`src/rtl/bitwise_logic_pipe_if.sv`:
```
// Request/result bundle for bitwise_logic_pipe: valid/ready request with two operands
// and an op code in; registered result, reduction flags and accept counter out.
interface bitwise_logic_pipe_if #(
   parameter int WIDTH = 8,
   parameter int CNT_W = 16
);
   logic             in_valid;
   logic             in_ready;
   logic [WIDTH-1:0] a;
   logic [WIDTH-1:0] b;
   logic [2:0]       op;
   logic             out_valid;
   logic             out_ready;
   logic [WIDTH-1:0] y;
   logic             red_and;
   logic             red_or;
   logic             red_xor;
   logic [CNT_W-1:0] op_count;

   modport master (
      output in_valid, a, b, op, out_ready,
      input  in_ready, out_valid, y, red_and, red_or, red_xor, op_count
   );

   modport slave (
      input  in_valid, a, b, op, out_ready,
      output in_ready, out_valid, y, red_and, red_or, red_xor, op_count
   );
endinterface

```
`src/rtl/bitwise_logic_pipe.sv`:
```
// Single-stage bitwise ALU (AND/OR/XOR/NAND/NOR/XNOR/NOT/pass) with registered reduction flags.
// Latency 1; one-entry output register with skid-free ready: in_ready = !out_valid | out_ready.
module bitwise_logic_pipe #(
   parameter int WIDTH = 8,
   parameter int CNT_W = 16
) (
   input logic                 clk,
   input logic                 rst_n,
   bitwise_logic_pipe_if.slave io
);
   logic             in_ready;
   logic             accept;
   logic [WIDTH-1:0] res;

   logic             out_valid_q, out_valid_d;
   logic [WIDTH-1:0] y_q, y_d;
   logic             red_and_q, red_and_d;
   logic             red_or_q, red_or_d;
   logic             red_xor_q, red_xor_d;
   logic [CNT_W-1:0] op_count_q, op_count_d;

   always_comb begin
      in_ready = ~out_valid_q | io.out_ready;
      accept   = io.in_valid & in_ready;

      res = io.a;
      case (io.op)
         3'b000:  res = io.a & io.b;
         3'b001:  res = io.a | io.b;
         3'b010:  res = io.a ^ io.b;
         3'b011:  res = ~(io.a & io.b);
         3'b100:  res = ~(io.a | io.b);
         3'b101:  res = ~(io.a ^ io.b);
         3'b110:  res = ~io.a;
         default: res = io.a;
      endcase

      out_valid_d = out_valid_q;
      y_d         = y_q;
      red_and_d   = red_and_q;
      red_or_d    = red_or_q;
      red_xor_d   = red_xor_q;
      op_count_d  = op_count_q;

      if (accept) begin
         out_valid_d = 1'b1;
         y_d         = res;
         // Flags come from the same value loaded into y so they can never disagree.
         red_and_d   = &res;
         red_or_d    = |res;
         red_xor_d   = ^res;
         op_count_d  = op_count_q + 1'b1;
      end else if (io.out_ready) begin
         out_valid_d = 1'b0;
      end
   end

   always_ff @(posedge clk or negedge rst_n) begin
      if (!rst_n) begin
         out_valid_q <= 1'b0;
         y_q         <= '0;
         red_and_q   <= 1'b0;
         red_or_q    <= 1'b0;
         red_xor_q   <= 1'b0;
         op_count_q  <= '0;
      end else begin
         out_valid_q <= out_valid_d;
         y_q         <= y_d;
         red_and_q   <= red_and_d;
         red_or_q    <= red_or_d;
         red_xor_q   <= red_xor_d;
         op_count_q  <= op_count_d;
      end
   end

   assign io.in_ready  = in_ready;
   assign io.out_valid = out_valid_q;
   assign io.y         = y_q;
   assign io.red_and   = red_and_q;
   assign io.red_or    = red_or_q;
   assign io.red_xor   = red_xor_q;
   assign io.op_count  = op_count_q;
endmodule

```
`src/flat_wrapper.sv`:
```
// flat-port wrapper written by rule: the top's interface ports become plain ports
module bitwise_logic_pipe_flat 
#(
   parameter int WIDTH = 8,
   parameter int CNT_W = 16
)
  (clk, rst_n, io_in_valid, io_a, io_b, io_op, io_out_ready, io_in_ready, io_out_valid, io_y, io_red_and, io_red_or, io_red_xor, io_op_count);
  bitwise_logic_pipe_if #(.WIDTH(WIDTH), .CNT_W(CNT_W)) io_i ();
  input logic clk;
  input logic rst_n;
  input wire logic [$bits(io_i.in_valid)-1:0] io_in_valid;
  input wire logic [$bits(io_i.a)-1:0] io_a;
  input wire logic [$bits(io_i.b)-1:0] io_b;
  input wire logic [$bits(io_i.op)-1:0] io_op;
  input wire logic [$bits(io_i.out_ready)-1:0] io_out_ready;
  output wire logic [$bits(io_i.in_ready)-1:0] io_in_ready;
  output wire logic [$bits(io_i.out_valid)-1:0] io_out_valid;
  output wire logic [$bits(io_i.y)-1:0] io_y;
  output wire logic [$bits(io_i.red_and)-1:0] io_red_and;
  output wire logic [$bits(io_i.red_or)-1:0] io_red_or;
  output wire logic [$bits(io_i.red_xor)-1:0] io_red_xor;
  output wire logic [$bits(io_i.op_count)-1:0] io_op_count;
  assign io_i.in_valid = io_in_valid;
  assign io_i.a = io_a;
  assign io_i.b = io_b;
  assign io_i.op = io_op;
  assign io_i.out_ready = io_out_ready;
  assign io_in_ready = io_i.in_ready;
  assign io_out_valid = io_i.out_valid;
  assign io_y = io_i.y;
  assign io_red_and = io_i.red_and;
  assign io_red_or = io_i.red_or;
  assign io_red_xor = io_i.red_xor;
  assign io_op_count = io_i.op_count;
  bitwise_logic_pipe #(.WIDTH(WIDTH), .CNT_W(CNT_W)) u_core (.clk(clk), .rst_n(rst_n), .io(io_i));
endmodule
```
`config.mk`:
```
export PLATFORM = asap7
export DESIGN_NAME = bitwise_logic_pipe_flat
export DESIGN_NICKNAME = d
export VERILOG_FILES = /design/src/rtl/bitwise_logic_pipe_if.sv /design/src/rtl/bitwise_logic_pipe.sv /design/src/flat_wrapper.sv
export SDC_FILE = /design/constraint.sdc
export NUM_CORES = 1
export LEC_CHECK = 0
export BUFFER_PORTS_ARGS = -buffer_cell BUFx3_ASAP7_75t_R
export CAP_MARGIN = 20
export CORE_ASPECT_RATIO = 1.75
export CORE_MARGIN = 1
export CORE_UTILIZATION = 50
export CORNER = TC
export CTS_BUF_LIST = BUFx4_ASAP7_75t_R BUFx8_ASAP7_75t_R BUFx16f_ASAP7_75t_R
export CTS_CLUSTER_SIZE = 10
export DETAILED_ROUTE_END_ITERATION = 10
export GPL_TIMING_DRIVEN = 0
export MAX_ROUTING_LAYER = M5
export PLACE_DENSITY = 0.83
export SETUP_SLACK_MARGIN = 20.0
export SYNTH_ARGS = -nofsm -noshare
export SYNTH_HDL_FRONTEND = slang
export SYNTH_SLANG_ARGS = --single-unit
export TNS_END_PERCENT = 10
```
`constraint.sdc`:
```
# times in ps, capacitances in fF
create_clock -name clk -period 400 [get_ports clk]
set_input_delay 60 -clock clk [delete_from_list [all_inputs] [get_ports clk]]
set_output_delay 60 -clock clk [all_outputs]
set_load 5 [all_outputs]
```
==> results of run 1 <==
area by class of cell:
class	count	area (sq um)	share of cell area [%]
plain buffers	11	0.802	2.11
clock buffers	4	0.481	1.27
inverters	48	2.10	5.53
multi-input cells	145	15.8	41.5
flip-flops and latches	28	10.6	28.0
well taps	74	2.16	5.69
tie cells	28	1.22	3.23
repair buffers	55	4.81	12.7
worst paths after layout:
path	startpoint	endpoint	slack, ps	cells after the start
setup / recovery	u_core.io.out_valid$_DFFE_PN0P_	u_core.io.op_count[15]$_DFFE_PN0P_	29	8
hold / removal	rst_n	u_core.io.op_count[6]$_DFFE_PN0P_	7	1
setup reg to reg	u_core.io.out_valid$_DFFE_PN0P_	u_core.io.op_count[15]$_DFFE_PN0P_	29	8
hold reg to reg	u_core.io.y[4]$_DFFE_PN0P_	u_core.io.y[4]$_DFFE_PN0P_	57	1
max in group asynchronous	rst_n	u_core.io.y[1]$_DFFE_PN0P_	366	1
min in group clk	io_in_valid	u_core.io.out_valid$_DFFE_PN0P_	21	3
state kept, by name, summed over array words and instances, names as in the netlist:
signal               flops
u_core.io.op_count      16
u_core.io.y              8
u_core.io.out_valid      1
u_core.io.red_or         1
u_core.io.red_and        1
u_core.io.red_xor        1
power breakdown:
group | switching [mW] | internal [mW] | total [mW]
clock | 0.0233 | 0.0221 | 0.0454
sequential | 0.0169 | 0.0996 | 0.117
combinational | 0.0858 | 0.0813 | 0.167
total | 0.126 | 0.203 | 0.329
layer usage:
layer | vias up | share of wire [%] | global-route usage, %
M7 | - | 0 | -
M6 | 0 | 0 | -
M5 | 0 | 4.9 | 3.14
M4 | 23 | 6.0 | 1.26
M3 | 101 | 54 | 16.6
M2 | 1225 | 35 | 14.4
M1 | 923 | - | -
what timing repair did:
item | in CTS | in global routing
pin swaps | 2 | 7
cloned | 0 | 0
setup buffers | 2 | 5
hold endpoints to repair | 0 | 0
resized for setup | 1 | 0
setup endpoints to repair | 3 | 2
metrics by stage:
stage,setup slack [ps],TNS [ps]
2_1_floorplan,7.74,0
3_3_place_gp,-21.1,-35.7
5_1_grt,16.7,0
3_5_place_dp,-23.3,-38.8
6_report,28.6,0
4_1_cts,23.9,0
cells by family after synthesis:
kind of cell           share of synthesized area (%)
AND/OR/NAND/NOR                                 22.1
buffers and inverters                           9.90
AO/OA/AOI/OAI                                   21.1
flip-flops                                      36.2
XOR/XNOR                                        10.4
other                                          0.149
cell usage after synthesis:
library cell,n
AO221x1,7
AND5x1,1
OR2x2,10
AND2x2,14
AND4x1,1
INVx1,48
AND3x1,15
AO21x1,8
TIEHIx1,1
XOR2x2,1
NAND2x1,10
AO32x1,1
XNOR2x1,1
OR4x1,12
DFFASRHQNx1,28
NOR2x1,1
AOI22x1,1
XNOR2x2,17
OA21x2,15
BUFx2,11
OR3x1,5
AOI21x1,2
OR5x1,2
OA211x2,15
OAI21x1,6
worst max-delay path: stages (launching register included):
cell         delay (ps)
DFFASRHQNx1          69
OAI21x1              16
OR4x1                47
OR3x2                38
OR5x1                52
OR2x2                30
OR4x1                47
OR3x1                39
XNOR2x1              15
==> impl_metrics.tcl, run 1 <==
set metrics [dict create \
    leakage_nw 27.5 \
    cts_root_buffer "BUFx4" \
    htreeDepth 1 \
    syn-cell-area_sq_um 29.3 \
    synth-seq-cells 28 \
    setup_viol 0 \
    drtIter0Drc 20 \
    finalCritPeriodShare_pct 92.8 \
    clk_latency_ps 54 \
    cts_max_path_buffers 2 \
    final_hold_viol_count 0 \
    worst_slew_pin_slew_ps 86.5 \
    wl_m4_microns 33 \
    diodes 0 \
    yosysTopAreaCell "DFFASRHQNx1" \
    whs_ps 7.10 \
    m2_length_microns 192 \
    final_util_pct 66.4 \
    design.die.area_sq_um 94.4 \
    synth.distinct_cells 25 \
    netlist.area_leader.share_pct 36.2 \
    io_pins 52 \
    fin_area_sq_um 38.0 \
    placed_area_sq_um 36.8 \
    synth.avg_cell_area_sq_um 0.126 \
    numCtsBuffers 3 \
    ant_nets 0 \
    layout.cells.most_common "BUFx3" \
    hp-class "in -> async" \
    clock_sinks 28 \
    finalClockSkew_ps 3.29 \
    clk_pin_slew_ps 27 \
    grt.total_usage_pct 9.58 \
    ir_worst_vdd_uv 5710 \
    drt_wl_total_microns 551 \
    crit_arrival_ps 409 \
    relSlewSlack_pct 73.0 \
    grt_pass1_wl_microns 921 \
    min_period_ps 371 \
    nFillCells 298 \
    core_area_sq_um 57.2 \
    synthTopCellsByArea "DFFASRHQNx1 (36%), XNOR2x2 (9.3%), INVx1 (7.2%)" \
    cts_tree "built" \
    yosysSeqAreaShare_pct 36.2 \
    grt_start_max_net_pins 29 \
    die_w_microns 7.79 \
    placed_cells 382 \
    cp-end-kind "register" \
    max_clock_freq_mhz 2690 \
    die_y_microns 12.1 \
    via_per_inst 5.78 \
    hold_buffers 0 \
    crit_type "reg -> reg" \
    required_ps 437 \
    yosys_warnings 1 \
    gp_congestion 0.535 \
    cp_max_fo 3 \
    drt_first_pass_iters 2 \
    overflow 0 \
    initial_core_util_pct 51.2 \
    syn_to_final_growth_pct 29.5 \
    dp_hpwl_microns 449 \
    grt_setup_unrepaired "yes" \
    outcome "complete, no violations" \
    max_cap_viol_count 0 \
    synthCells 233 \
    grt_pass1_vias 2228 \
    report.final.slew_viol_count 0 \
    num_vias 2272 \
    wl_m3_microns 298 \
    power_mw 0.329 \
    instances_no_fill 393 \
    fin_nets 343 \
    power_density_nw_per_um2 8670 \
    rows 37 \
    drive_gt1_share_pct 44.8 \
    startpoint_type "register" \
    most-common-layout-cells "BUFx3 (55), INVx1 (48), DFFASRHQNx1 (28), TIEHIx1 (28), XNOR2x2 (17)" \
    numPortBuffers 48 \
    avgRoutedWirePerCell_microns 1.40 \
    drc 0 \
]
(Power assumes the default switching activity.)
==> inputs of run 2 (changes only) <==
--- a/config.mk
+++ b/config.mk
@@ -7,16 +7,18 @@
 export LEC_CHECK = 0
 export BUFFER_PORTS_ARGS = -buffer_cell BUFx3_ASAP7_75t_R
 export CAP_MARGIN = 20
+export CELL_PAD_IN_SITES_DETAIL_PLACEMENT = 1
+export CELL_PAD_IN_SITES_GLOBAL_PLACEMENT = 2
 export CORE_ASPECT_RATIO = 1.75
 export CORE_MARGIN = 1
-export CORE_UTILIZATION = 50
+export CORE_UTILIZATION = 31
 export CORNER = TC
 export CTS_BUF_LIST = BUFx4_ASAP7_75t_R BUFx8_ASAP7_75t_R BUFx16f_ASAP7_75t_R
 export CTS_CLUSTER_SIZE = 10
 export DETAILED_ROUTE_END_ITERATION = 10
 export GPL_TIMING_DRIVEN = 0
 export MAX_ROUTING_LAYER = M5
-export PLACE_DENSITY = 0.83
+export PLACE_DENSITY = 0.82
 export SETUP_SLACK_MARGIN = 20.0
 export SYNTH_ARGS = -nofsm -noshare
 export SYNTH_HDL_FRONTEND = slang
==> run 2 against run 1 <==
Effect of this change:
- register-to-register slack hardly changed
- critical path type unchanged
- clock skew is 0.089 ps lower
- largest cell class unchanged
- largest power group unchanged
- setup slack better by 0.65 ps
==> impl_metrics.tcl, run 2 (synthesis results as in run 1) <==
set metrics [dict create \
    outcome "complete, no violations" \
    rows 47 \
    drc 0 \
    gp_congestion 0.539 \
    final_util_pct 41.8 \
    cts_tree "built" \
    htreeDepth 1 \
    leakage_nw 27.8 \
    clk_pin_slew_ps 28 \
    crit_arrival_ps 411 \
    grt.total_usage_pct 7.49 \
    report.final.slew_viol_count 0 \
    numPortBuffers 48 \
    via_per_inst 5.48 \
    r2r_slack_ps 29 \
    finalClockSkew_ps 3.20 \
    placed_area_sq_um 37.4 \
    fin_area_sq_um 38.7 \
    cts_root_buffer "BUFx4" \
    dpl_worst_slack_ps -30.6 \
    startpoint_type "register" \
    clk_latency_ps 55 \
    initial_core_util_pct 31.7 \
    hold_buffers 0 \
    drtIter0Drc 27 \
    required_ps 441 \
    worst_slew_pin_slew_ps 87.2 \
    die_w_microns 9.35 \
    core_area_sq_um 92.5 \
    final_hold_viol_count 0 \
    hp-class "in -> async" \
    finalCritPeriodShare_pct 92.7 \
    diodes 0 \
    max_cap_viol_count 0 \
    reg2reg_depth 8 \
    max_clock_freq_mhz 2700 \
    cts_max_path_buffers 2 \
    grt_pass1_wl_microns 1050 \
    drt_wl_total_microns 644 \
    drive_gt1_share_pct 45.2 \
    worstReg2RegStart "u_core.io.out_valid$_DFFE_PN0P_" \
    crit_type "reg -> reg" \
    design.die.area_sq_um 139 \
    power_density_nw_per_um2 8550 \
    die_y_microns 14.9 \
    setup_tns_ps 0 \
    io_pins 52 \
    num_vias 2276 \
    dp_hpwl_microns 533 \
    layout.cells.most_common "BUFx3" \
    largest_reg_flops 16 \
    ant_nets 0 \
    grt_start_max_net_pins 29 \
    syn_to_final_growth_pct 32.1 \
    drt_first_pass_iters 3 \
    setup_slack_ps 29.3 \
    nFillCells 658 \
    fin_nets 345 \
    seqCellArea_sq_um 10.6 \
    setup_viol 0 \
    overflow 0 \
    multi_input_area_sq_um 15.8 \
    avgRoutedWirePerCell_microns 1.55 \
    clock_sinks 28 \
    relSlewSlack_pct 72.8 \
    grt_pass1_vias 2302 \
    numCtsBuffers 3 \
    r2r_end "u_core.io.op_count[15]$_DFFE_PN0P_" \
    cp_max_fo 4 \
    ir_worst_vdd_uv 1620 \
    min_period_ps 371 \
    grt_setup_unrepaired "yes" \
    most-common-layout-cells "BUFx3 (57), INVx1 (48), DFFASRHQNx1 (28), TIEHIx1 (28), XNOR2x2 (17)" \
    cp-end-kind "register" \
]
## run 2: power by group
part	internal [mW]	switching, mW
clock	0.0221	0.0237
combinational	0.0820	0.0869
sequential	0.0996	0.0166
## run 2: how the worst max path moves through the flow
| stage | slack [ps] | from | end | depth (start not counted) |
|---|---|---|---|---|
| global route | 15 | u_core.io.out_valid$_DFFE_PN0P_ | u_core.io.op_count[15]$_DFFE_PN0P_ | 8 |
| CTS | 23 | u_core.io.out_valid$_DFFE_PN0P_ | u_core.io.op_count[15]$_DFFE_PN0P_ | 8 |
| global placement | -28 | io_in_valid | u_core.io.op_count[15]$_DFFE_PN0P_ | 9 |
| floorplan | 8 | u_core.io.out_valid$_DFFE_PN0P_ | u_core.io.op_count[15]$_DFFE_PN0P_ | 8 |
| detailed placement | -31 | io_in_valid | u_core.io.op_count[15]$_DFFE_PN0P_ | 9 |
| finish | 29 | u_core.io.out_valid$_DFFE_PN0P_ | u_core.io.op_count[15]$_DFFE_PN0P_ | 8 |
## run 2: per-stage QoR
stage | cells | hold slack [ps] | power [mW]
after detailed placement | 402 | 57.8 | 0.287
after CTS | 409 | 8.36 | 0.333
final | 415 | 6.72 | 0.331
after global placement | 402 | 56.5 | 0.286
after global routing | 415 | 7.14 | 0.343
after floorplan | 260 | 38.8 | 0.238
## run 2: per-layer routing
| layer | track usage (%) | vias to the layer above | wire (microns) |
|---|---|---|---|
| M7 | - | - | 0 |
| M6 | - | 0 | 0 |
| M5 | 2.21 | 0 | 26 |
| M4 | 1.15 | 23 | 35 |
| M3 | 13.6 | 83 | 364 |
| M2 | 10.5 | 1244 | 218 |
| M1 | - | 926 | - |
## run 2: final cells by class
type	count	share of cell area, %
multi-input cells	145	40.7
flip-flops and latches	28	27.4
repair buffers	57	12.9
well taps	94	7.08
inverters	48	5.42
tie cells	28	3.16
plain buffers	11	2.07
clock buffers	4	1.24
## run 2: worst max-delay path, stage by stage (launching register included)
cell and delay [ps]:
DFFASRHQNx1 66, OAI21x1 15, OR4x1 47, OR3x2 41, OR5x1 51, OR2x2 31, OR4x1 48, OR3x1 39
XNOR2x1 14
## run 2: repair_timing
item / CTS / global route
setup buffers: 3 / 6
gates resized for setup: 1 / 0
pin swaps: 2 / 7
cloned: 0 / 0
setup endpoints to repair: 3 / 2
==> inputs of run 3 (changes only) <==
--- a/config.mk
+++ b/config.mk
@@ -18,7 +18,7 @@
 export DETAILED_ROUTE_END_ITERATION = 10
 export GPL_TIMING_DRIVEN = 0
 export MAX_ROUTING_LAYER = M5
-export PLACE_DENSITY = 0.82
+export PLACE_DENSITY = 0.78
 export SETUP_SLACK_MARGIN = 20.0
 export SYNTH_ARGS = -nofsm -noshare
 export SYNTH_HDL_FRONTEND = slang
==> run 3 against run 2 <==
Effect of this change:
- sequential share of layout area is the same
- routed wire length grew 0.47%
- maximum frequency shrank 0.18%
- non-clock buffer count is the same
- power shrank 0.22%
- register-to-register slack is essentially flat
- count of clock-buffer cells in the layout is the same
- largest cell class unchanged
- largest power group unchanged
- highest routed layer unchanged
==> impl_metrics.tcl, run 3 (synthesis results as in run 1) <==
set metrics [dict create \
    outcome "complete, no violations" \
    reg2reg_depth 8 \
    avgRoutedWirePerCell_microns 1.56 \
    layout.cells.most_common "BUFx3" \
    drc 0 \
    relSlewSlack_pct 73.1 \
    min_period_ps 371 \
    io_pins 52 \
    critical_path.cell_chain "OAI21x1 -> OR4x1 -> OR3x2 -> OR5x1 -> OR2x2 -> OR4x1 -> OR3x1 -> XNOR2x1" \
    via_per_inst 5.47 \
    leakage_nw 27.7 \
    cp-end-kind "register" \
    dp_hpwl_microns 533 \
    ant_nets 0 \
    power_density_nw_per_um2 8530 \
    htreeDepth 1 \
    r2r_end "u_core.io.op_count[15]$_DFFE_PN0P_" \
    clock_sinks 28 \
    slowest_stage "DFFASRHQNx1" \
    grt_setup_unrepaired "yes" \
    report.final.slew_viol_count 0 \
    required_ps 441 \
    max_cap_viol_count 0 \
    worst_slew_pin_slew_ps 86.2 \
    clk_pin_slew_ps 28 \
    numCtsBuffers 3 \
    rows 47 \
    r2r_slack_ps 29 \
    timing.critical_path.mode_cell "OR4x1" \
    die_y_microns 14.9 \
    num_vias 2270 \
    core_area_sq_um 92.5 \
    max_clock_freq_mhz 2690 \
    grt_start_max_net_pins 29 \
    largest_reg_flops 16 \
    cts_tree "built" \
    drtIter0Drc 27 \
    crit_type "reg -> reg" \
    drt_wl_total_microns 647 \
    instances_no_fill 415 \
    setup_tns_ps 0 \
    initial_core_util_pct 31.7 \
    fin_nets 345 \
    die_w_microns 9.35 \
    drive_gt1_share_pct 45.2 \
    hold_buffers 0 \
    syn_to_final_growth_pct 32.1 \
    worstReg2RegStart "u_core.io.out_valid$_DFFE_PN0P_" \
    most-common-layout-cells "BUFx3 (57), INVx1 (48), DFFASRHQNx1 (28), TIEHIx1 (28), XNOR2x2 (17)" \
    setup_viol 0 \
    grt_pass1_wl_microns 1040 \
    placed_cells 402 \
    ir_worst_vdd_uv 1490 \
    path_delay_family "simple AND/OR/NAND/NOR gates" \
    grt.total_usage_pct 7.56 \
    clk_latency_ps 56 \
    design.die.area_sq_um 139 \
    hp-class "in -> async" \
    cp_max_fo 4 \
    slowest_delay_ps 66 \
    drt_first_pass_iters 3 \
    cts_root_buffer "BUFx4" \
    startpoint_type "register" \
    grt_pass1_vias 2319 \
    numPortBuffers 48 \
    diodes 0 \
    final_hold_viol_count 0 \
    gp_congestion 0.551 \
    finalClockSkew_ps 3.77 \
    crit_arrival_ps 412 \
    cts_max_path_buffers 2 \
    finalCritPeriodShare_pct 92.8 \
    cp_num_buf_inv 0 \
    crit_cells 8 \
    overflow 0 \
]
-- run 3: where the power goes --
group,internal [mW],switching [mW],leakage [nW]
Sequential,0.0996,0.0164,5.01
Clock,0.0221,0.0240,0.597
Combinational,0.0818,0.0864,22.1
Total,0.203,0.127,27.7
-- run 3: repair_timing --
item | 4_1_cts | 5_1_grt
hold endpoints to repair | 0 | 0
setup endpoints to repair | 3 | 1
pin swaps | 2 | 7
gates resized for setup | 1 | 0
setup buffers | 3 | 6
-- run 3: area by class of cell --
type	instances	area (sq um)
Fill cell	643	53.8
Multi-Input combinational cell	145	15.8
Sequential cell	28	10.6
Timing Repair Buffer	57	4.99
Tap cell	94	2.74
Inverter	48	2.10
Tie cell	28	1.22
Buffer	11	0.802
Clock buffer	4	0.481
-- run 3: metal layers --
layer	routed length, microns	vias to the layer above	global-route usage, %	part of all wire (%)
M1	-	927	-	-
M2	216	1242	9.74	33
M3	366	78	14.1	57
M4	40	23	1.59	6.2
M5	23	0	2.24	3.6
M6	0	0	-	0
M7	0	-	-	0
-- run 3: worst max path at each step --
| stage | from | to | slack (ps) |
|---|---|---|---|
| after floorplan | u_core.io.out_valid$_DFFE_PN0P_ | u_core.io.op_count[15]$_DFFE_PN0P_ | 8 |
| after global placement | io_in_valid | u_core.io.op_count[15]$_DFFE_PN0P_ | -28 |
| after detailed placement | io_in_valid | u_core.io.op_count[15]$_DFFE_PN0P_ | -30 |
| after CTS | u_core.io.out_valid$_DFFE_PN0P_ | u_core.io.op_count[15]$_DFFE_PN0P_ | 25 |
| after global routing | u_core.io.out_valid$_DFFE_PN0P_ | u_core.io.op_count[15]$_DFFE_PN0P_ | 16 |
| final | u_core.io.out_valid$_DFFE_PN0P_ | u_core.io.op_count[15]$_DFFE_PN0P_ | 29 |
-- run 3: stage by stage --
step	setup slack (ps)	hold WS, ps	total power, mW	area, sq um	utilization [%]
detailed placement	-30.4	58.3	0.287	37.4	40.5
global placement	-28.2	56.9	0.286	37.4	40.5
floorplan	7.74	38.8	0.238	30.5	-
finish	28.6	6.69	0.330	38.7	41.8
CTS	24.8	7.62	0.333	38.2	41.3
global route	16.2	7.51	0.343	38.7	41.8
